<file path="src/rtl/muldiv_sequencer.sv">
// Iterative MULT/MULTU/DIV/DIVU sequencer that owns the HiLo register pair.
// One shared adder/subtractor is used per iteration; N+1 cycles per operation.
module muldiv_sequencer #(
    parameter int N = 32
) (
    input  logic         clk,
    input  logic         reset,
    input  logic         start,
    input  logic [1:0]   op,
    input  logic [N-1:0] a,
    input  logic [N-1:0] b,
    input  logic         hi_we,
    input  logic         lo_we,
    input  logic [N-1:0] wdata,
    output logic         busy,
    output logic         done,
    output logic         div_by_zero,
    output logic [N-1:0] hi,
    output logic [N-1:0] lo
);

    localparam int CW = $clog2(N);

    typedef enum logic [1:0] {
        IDLE,
        RUN,
        FIXUP
    } state_e;

    state_e         state_q, state_d;
    logic [CW-1:0]  count_q, count_d;
    logic           is_div_q, is_div_d;
    logic [N-1:0]   mb_q, mb_d;
    logic [2*N-1:0] acc_q, acc_d;
    logic           negq_q, negq_d;
    logic           negr_q, negr_d;
    logic           dz_flag_q, dz_flag_d;
    logic [N-1:0]   hi_q, hi_d;
    logic [N-1:0]   lo_q, lo_d;
    logic           done_q, done_d;
    logic           dz_q, dz_d;

    logic           in_signed;
    logic           b_zero;
    logic [N-1:0]   abs_a;
    logic [N-1:0]   abs_b;
    logic [N-1:0]   dividend;

    logic [N+1:0]   add_x;
    logic [N+1:0]   add_y;
    logic [N+1:0]   add_s;
    logic           borrow;
    logic [N-1:0]   new_rem;

    logic [2*N-1:0] prod_fix;
    logic [N-1:0]   quo_fix;
    logic [N-1:0]   rem_fix;

    assign in_signed = op[0];
    assign b_zero    = (b == '0);
    assign abs_a     = (in_signed && a[N-1]) ? -a : a;
    assign abs_b     = (in_signed && b[N-1]) ? -b : b;
    // Divide by zero runs unsigned on raw a so the remainder comes out as a.
    assign dividend  = b_zero ? a : abs_a;

    // Shared adder: accumulate for multiply, trial-subtract for divide.
    assign add_x  = is_div_q ? {1'b0, acc_q[2*N-1:N-1]}
                             : {2'b00, acc_q[2*N-1:N]};
    assign add_y  = {2'b00, mb_q};
    assign add_s  = add_x + (add_y ^ {(N+2){is_div_q}})
                  + {{(N+1){1'b0}}, is_div_q};
    assign borrow = add_s[N+1];
    assign new_rem = borrow ? acc_q[2*N-2:N-1] : add_s[N-1:0];

    assign prod_fix = negq_q ? -acc_q : acc_q;
    assign quo_fix  = negq_q ? -acc_q[N-1:0] : acc_q[N-1:0];
    assign rem_fix  = negr_q ? -acc_q[2*N-1:N] : acc_q[2*N-1:N];

    always_comb begin
        state_d   = state_q;
        count_d   = count_q;
        is_div_d  = is_div_q;
        mb_d      = mb_q;
        acc_d     = acc_q;
        negq_d    = negq_q;
        negr_d    = negr_q;
        dz_flag_d = dz_flag_q;
        hi_d      = hi_q;
        lo_d      = lo_q;
        done_d    = 1'b0;
        dz_d      = 1'b0;
        unique case (state_q)
            IDLE: begin
                if (start) begin
                    state_d  = RUN;
                    count_d  = '0;
                    is_div_d = op[1];
                    if (op[1]) begin
                        mb_d      = abs_b;
                        acc_d     = {{N{1'b0}}, dividend};
                        dz_flag_d = b_zero;
                        negq_d    = in_signed && !b_zero && (a[N-1] ^ b[N-1]);
                        negr_d    = in_signed && !b_zero && a[N-1];
                    end else begin
                        mb_d      = abs_a;
                        acc_d     = {{N{1'b0}}, abs_b};
                        dz_flag_d = 1'b0;
                        negq_d    = in_signed && (a[N-1] ^ b[N-1]);
                        negr_d    = 1'b0;
                    end
                end else begin
                    if (hi_we) hi_d = wdata;
                    if (lo_we) lo_d = wdata;
                end
            end
            RUN: begin
                if (is_div_q) begin
                    acc_d = {new_rem, acc_q[N-2:0], ~borrow};
                end else if (acc_q[0]) begin
                    acc_d = {add_s[N:0], acc_q[N-1:1]};
                end else begin
                    acc_d = {1'b0, acc_q[2*N-1:1]};
                end
                count_d = count_q + CW'(1);
                if (count_q == CW'(N-1)) state_d = FIXUP;
            end
            FIXUP: begin
                if (is_div_q) begin
                    lo_d = quo_fix;
                    hi_d = rem_fix;
                end else begin
                    lo_d = prod_fix[N-1:0];
                    hi_d = prod_fix[2*N-1:N];
                end
                done_d  = 1'b1;
                dz_d    = dz_flag_q;
                count_d = '0;
                state_d = IDLE;
            end
            default: state_d = IDLE;
        endcase
    end

    always_ff @(posedge clk or posedge reset) begin
        if (reset) begin
            state_q   <= IDLE;
            count_q   <= '0;
            is_div_q  <= 1'b0;
            mb_q      <= '0;
            acc_q     <= '0;
            negq_q    <= 1'b0;
            negr_q    <= 1'b0;
            dz_flag_q <= 1'b0;
            hi_q      <= '0;
            lo_q      <= '0;
            done_q    <= 1'b0;
            dz_q      <= 1'b0;
        end else begin
            state_q   <= state_d;
            count_q   <= count_d;
            is_div_q  <= is_div_d;
            mb_q      <= mb_d;
            acc_q     <= acc_d;
            negq_q    <= negq_d;
            negr_q    <= negr_d;
            dz_flag_q <= dz_flag_d;
            hi_q      <= hi_d;
            lo_q      <= lo_d;
            done_q    <= done_d;
            dz_q      <= dz_d;
        end
    end

    assign busy        = (state_q != IDLE);
    assign done        = done_q;
    assign div_by_zero = dz_q;
    assign hi          = hi_q;
    assign lo          = lo_q;

endmodule

</file>
<file path="config.mk">
export PLATFORM = asap7
export DESIGN_NAME = muldiv_sequencer
export DESIGN_NICKNAME = d
export VERILOG_FILES = /design/src/rtl/muldiv_sequencer.sv
export SDC_FILE = /design/constraint.sdc
export NUM_CORES = 1
export LEC_CHECK = 0
export BUFFER_PORTS_ARGS = -buffer_cell BUFx4_ASAP7_75t_R
export CORE_MARGIN = 2.5
export CORE_UTILIZATION = 40
export CORNER = TC
export DETAILED_ROUTE_END_ITERATION = 10
export GPL_ROUTABILITY_DRIVEN = 1
export PLACE_DENSITY_LB_ADDON = 0.25
export SYNTH_ARGS = -nofsm -noshare
export SYNTH_HDL_FRONTEND = slang
export SYNTH_SLANG_ARGS = --single-unit
</file>
<file path="constraint.sdc">
# times in ps, capacitances in fF
create_clock -name clk -period 770 [get_ports clk]
set_input_delay 38.5 -clock clk [delete_from_list [all_inputs] [get_ports clk]]
set_output_delay 38.5 -clock clk [all_outputs]
set_load 0.5 [all_outputs]
</file>
==> run metrics <==
run status completed; Crit Path Class reg2reg; top-count cell post-synth AO21x1; DPL Wire Length 6.55 mm; Slew HR 20.7%; Post-Place Setup Slack 188 ps; pwr/cell area 11700 nW/um2; post-CTS setup buffers 0; clock sinks 173; maximum VDD drop 4.85 mV; HP Class in2async; Fin. Hold Viols 0; FF-to-FF setup slack 169 ps; Avg Inst Size Synth 0.122 um2; Final period util 78.1%; RSZ-0062 raised after global routing false; Antenna diodes 0; clk buf depth 2; setup TNS 0 ps; routed len/inst 3.05 um; Final Wtd Congestion 0.595; Register-to-Register Path Depth 12; top post-synthesis cells by area DFFASRHQNx1 23%, XNOR2x2 8.3%, AO21x1 8.3%; Worst Path Arrival 675 ps; first-pass GRT wire length 12.5 mm; post-synth top area share 22.9%; WL M2 3.30 mm; Port Buffers 169; nets@finish 2660; CP Launch Type flip-flop; Critical Path End Type flip-flop; post-route setup slack 169 ps; YS warnings 1; CP max stage cell DFFASRHQNx1; GRT overflow 0; dominant synthesized flop cell DFFASRHQNx1; Synth cell types 42; Die ar. 1010 um2; Post-Syn Area 287 um2; M4 WL post-DR 1.04 mm; clk_skew 9.27 ps; io pins 170; CTS tree built; leakage power 236 nW; synthesized flop and latch total 173; share of layout cells above drive strength 1 37.9%; Area Overhead vs Synth 10.1%; Maximum Capacitance Violations 0; number of antenna-violating nets in the routed design 0; post-DR vias/cell 8.57; Worst Path Max Fanout 50; worst path cell trace INVx4, BUFx3, NAND2x1, AND4x1, AND4x1, AO32x1, OA21x2, NOR3x1, BUFx3, AND2x2, AO221x1, AO32x1; Pre-antenna DRT Iters 5; Syn Inst Count 2357; worst endpoint required time 844 ps; core region area 706 um2; worst slew pin tran 254 ps; Die X 31.8 um; CTS Buf Count 17; RR Endpoint acc_q[62]; starting density of the core 40.6%; final WL 8.58 mm; asr flop ratio synth 100%; RR Startpoint is_div_q; clock root cell BUFx8; pin count of the biggest net entering global routing 108; gr usage total 9.87%; layout filler cell count 3668; post_cts resized 0; CTS clk-pin slew, worst paths 17 ps; height of the die 31.8 um; htree depth 4; Fmax 1660 MHz; cell accounting for the most synthesized area DFFASRHQNx1; M3 WL 4.00 mm; register area share after synthesis 22.9%; remaining routing DRC violations 0; min Tclk post-route 601 ps; final slew viol count 0; Synth top cells by count 272 x AO21x1, 206 x AND2x2, 185 x BUFx2, 173 x DFFASRHQNx1, 164 x INVx1; endpoints failing setup 0; FP Rows 98; crit-path max cell delay 100 ps; Iter 0 DRT Violations 607; vias in the first global route 20500; via count 24100; Clock Latency Late Sink 85 ps
## critical path: cells and delay by family, from the launching register on
family / cells / cell delay [ps]
AOI/OAI and AO/OA: 4 / 138
and+or+nand+nor: 5 / 198
DFF: 1 / 100
buffers and inverters: 3 / 124
## what timing repair did
item,in CTS,in global routing
hold buffers,16,0
endpoints found under the hold margin,78,0
setup endpoints to repair,0,0
## kinds of logic (layout without fill, tap and decap cells)
group                    Yosys count  after routing  share of synthesized area, %
AND/OR/NAND/NOR                  788            788                          25.0
flip-flops                       173            173                          22.9
XOR/XNOR                         205            205                          11.5
buffers and inverters            366            406                          7.80
AO/OA/AOI/OAI                    820            820                          32.6
other                              1            173                        0.0153
adder cells (fa/ha/maj)            4              4                         0.209
## metrics by stage
step | instances | area, um2 | util [%] | hold WS [ps] | total power [W]
after floorplan | 2529 | 294 | - | 53.2 | 0.00299
after global placement | 2767 | 306 | 43.3 | 57.7 | 0.00334
after detailed placement | 2767 | 306 | 43.3 | 58.1 | 0.00336
after CTS | 2815 | 316 | 44.7 | 0.541 | 0.00367
after global routing | 2815 | 316 | 44.7 | 3.06 | 0.00381
final | 2815 | 316 | 44.7 | 3.14 | 0.00369
## per-layer routing
metal / GRT usage, % / share of wire, %
M4: 3.32 / 12
M5: 2.20 / 2.7
M3: 18.9 / 47
M2: 23.8 / 38
M7: 0 / 0
M6: 0 / 0
## cell type report
class                           instances  area (um2)  area share [%]
Timing Repair Buffer                  210        20.9            6.62
Inverter                              164        7.26            2.30
Clock buffer                           18        5.38            1.71
Clock inverter                         14        3.08           0.975
Tap cell                              246        7.17            2.27
Sequential cell                       173        65.6            20.8
Tie cell                              173        7.57            2.40
Multi-Input combinational cell       1817         199            62.9
## cell usage in the layout, fill, tap and decap left out, types with 6 or more instances in the layout
cell type    synthesis  final
AND5x1              15     15
BUFx3               13     20
AND3x1              81     81
NOR3x1              10     10
BUFx16f              0     16
OR2x2               53     53
DFFASRHQNx1        173    173
XNOR2x2            149    149
AND2x2             206    206
OA31x2              21     21
OA211x2            137    137
TIEHIx1              1    173
OR4x1               12     12
OAI21x1             76     76
AO221x1             43     43
AO222x2              6      6
AOI22x1             16     16
BUFx4                0    169
OA21x2              86     86
AO211x2              9      9
NAND2x1            149    149
AO32x1              35     35
XOR2x2              53     53
NOR2x1              89     89
AOI21x1             83     83
OR3x1              106    106
INVx1              164    162
AO21x1             272    271
BUFx2              185     17
AO22x1               7      7
AOI211x1            13     13
AND4x1              57     57
## power by group
part / switching (W) / internal (W)
combinational: 0.00124 / 0.00140
sequential: 0.000279 / 0.000464
clock: 0.000139 / 0.000162
## registers in the layout, summed over array words and instances, names as in the netlist
signal,cells
dz_flag_q,1
mb_q,32
count_q,5
is_div_q,1
lo,32
negr_q,1
negq_q,1
acc_q,64
state_q,2
div_by_zero,1
done,1
hi,32
## worst max path at each step
stage,startpoint,to,slack [ps],cells after the start
2_1_floorplan,is_div_q,acc_q[62],10,22
3_3_place_gp,is_div_q,acc_q[62],191,14
3_5_place_dp,is_div_q,acc_q[40],188,12
4_1_cts,is_div_q,acc_q[34],187,15
5_1_grt,is_div_q,acc_q[62],160,12
6_report,is_div_q,acc_q[62],169,12
Power figures use the tool's default switching activity.
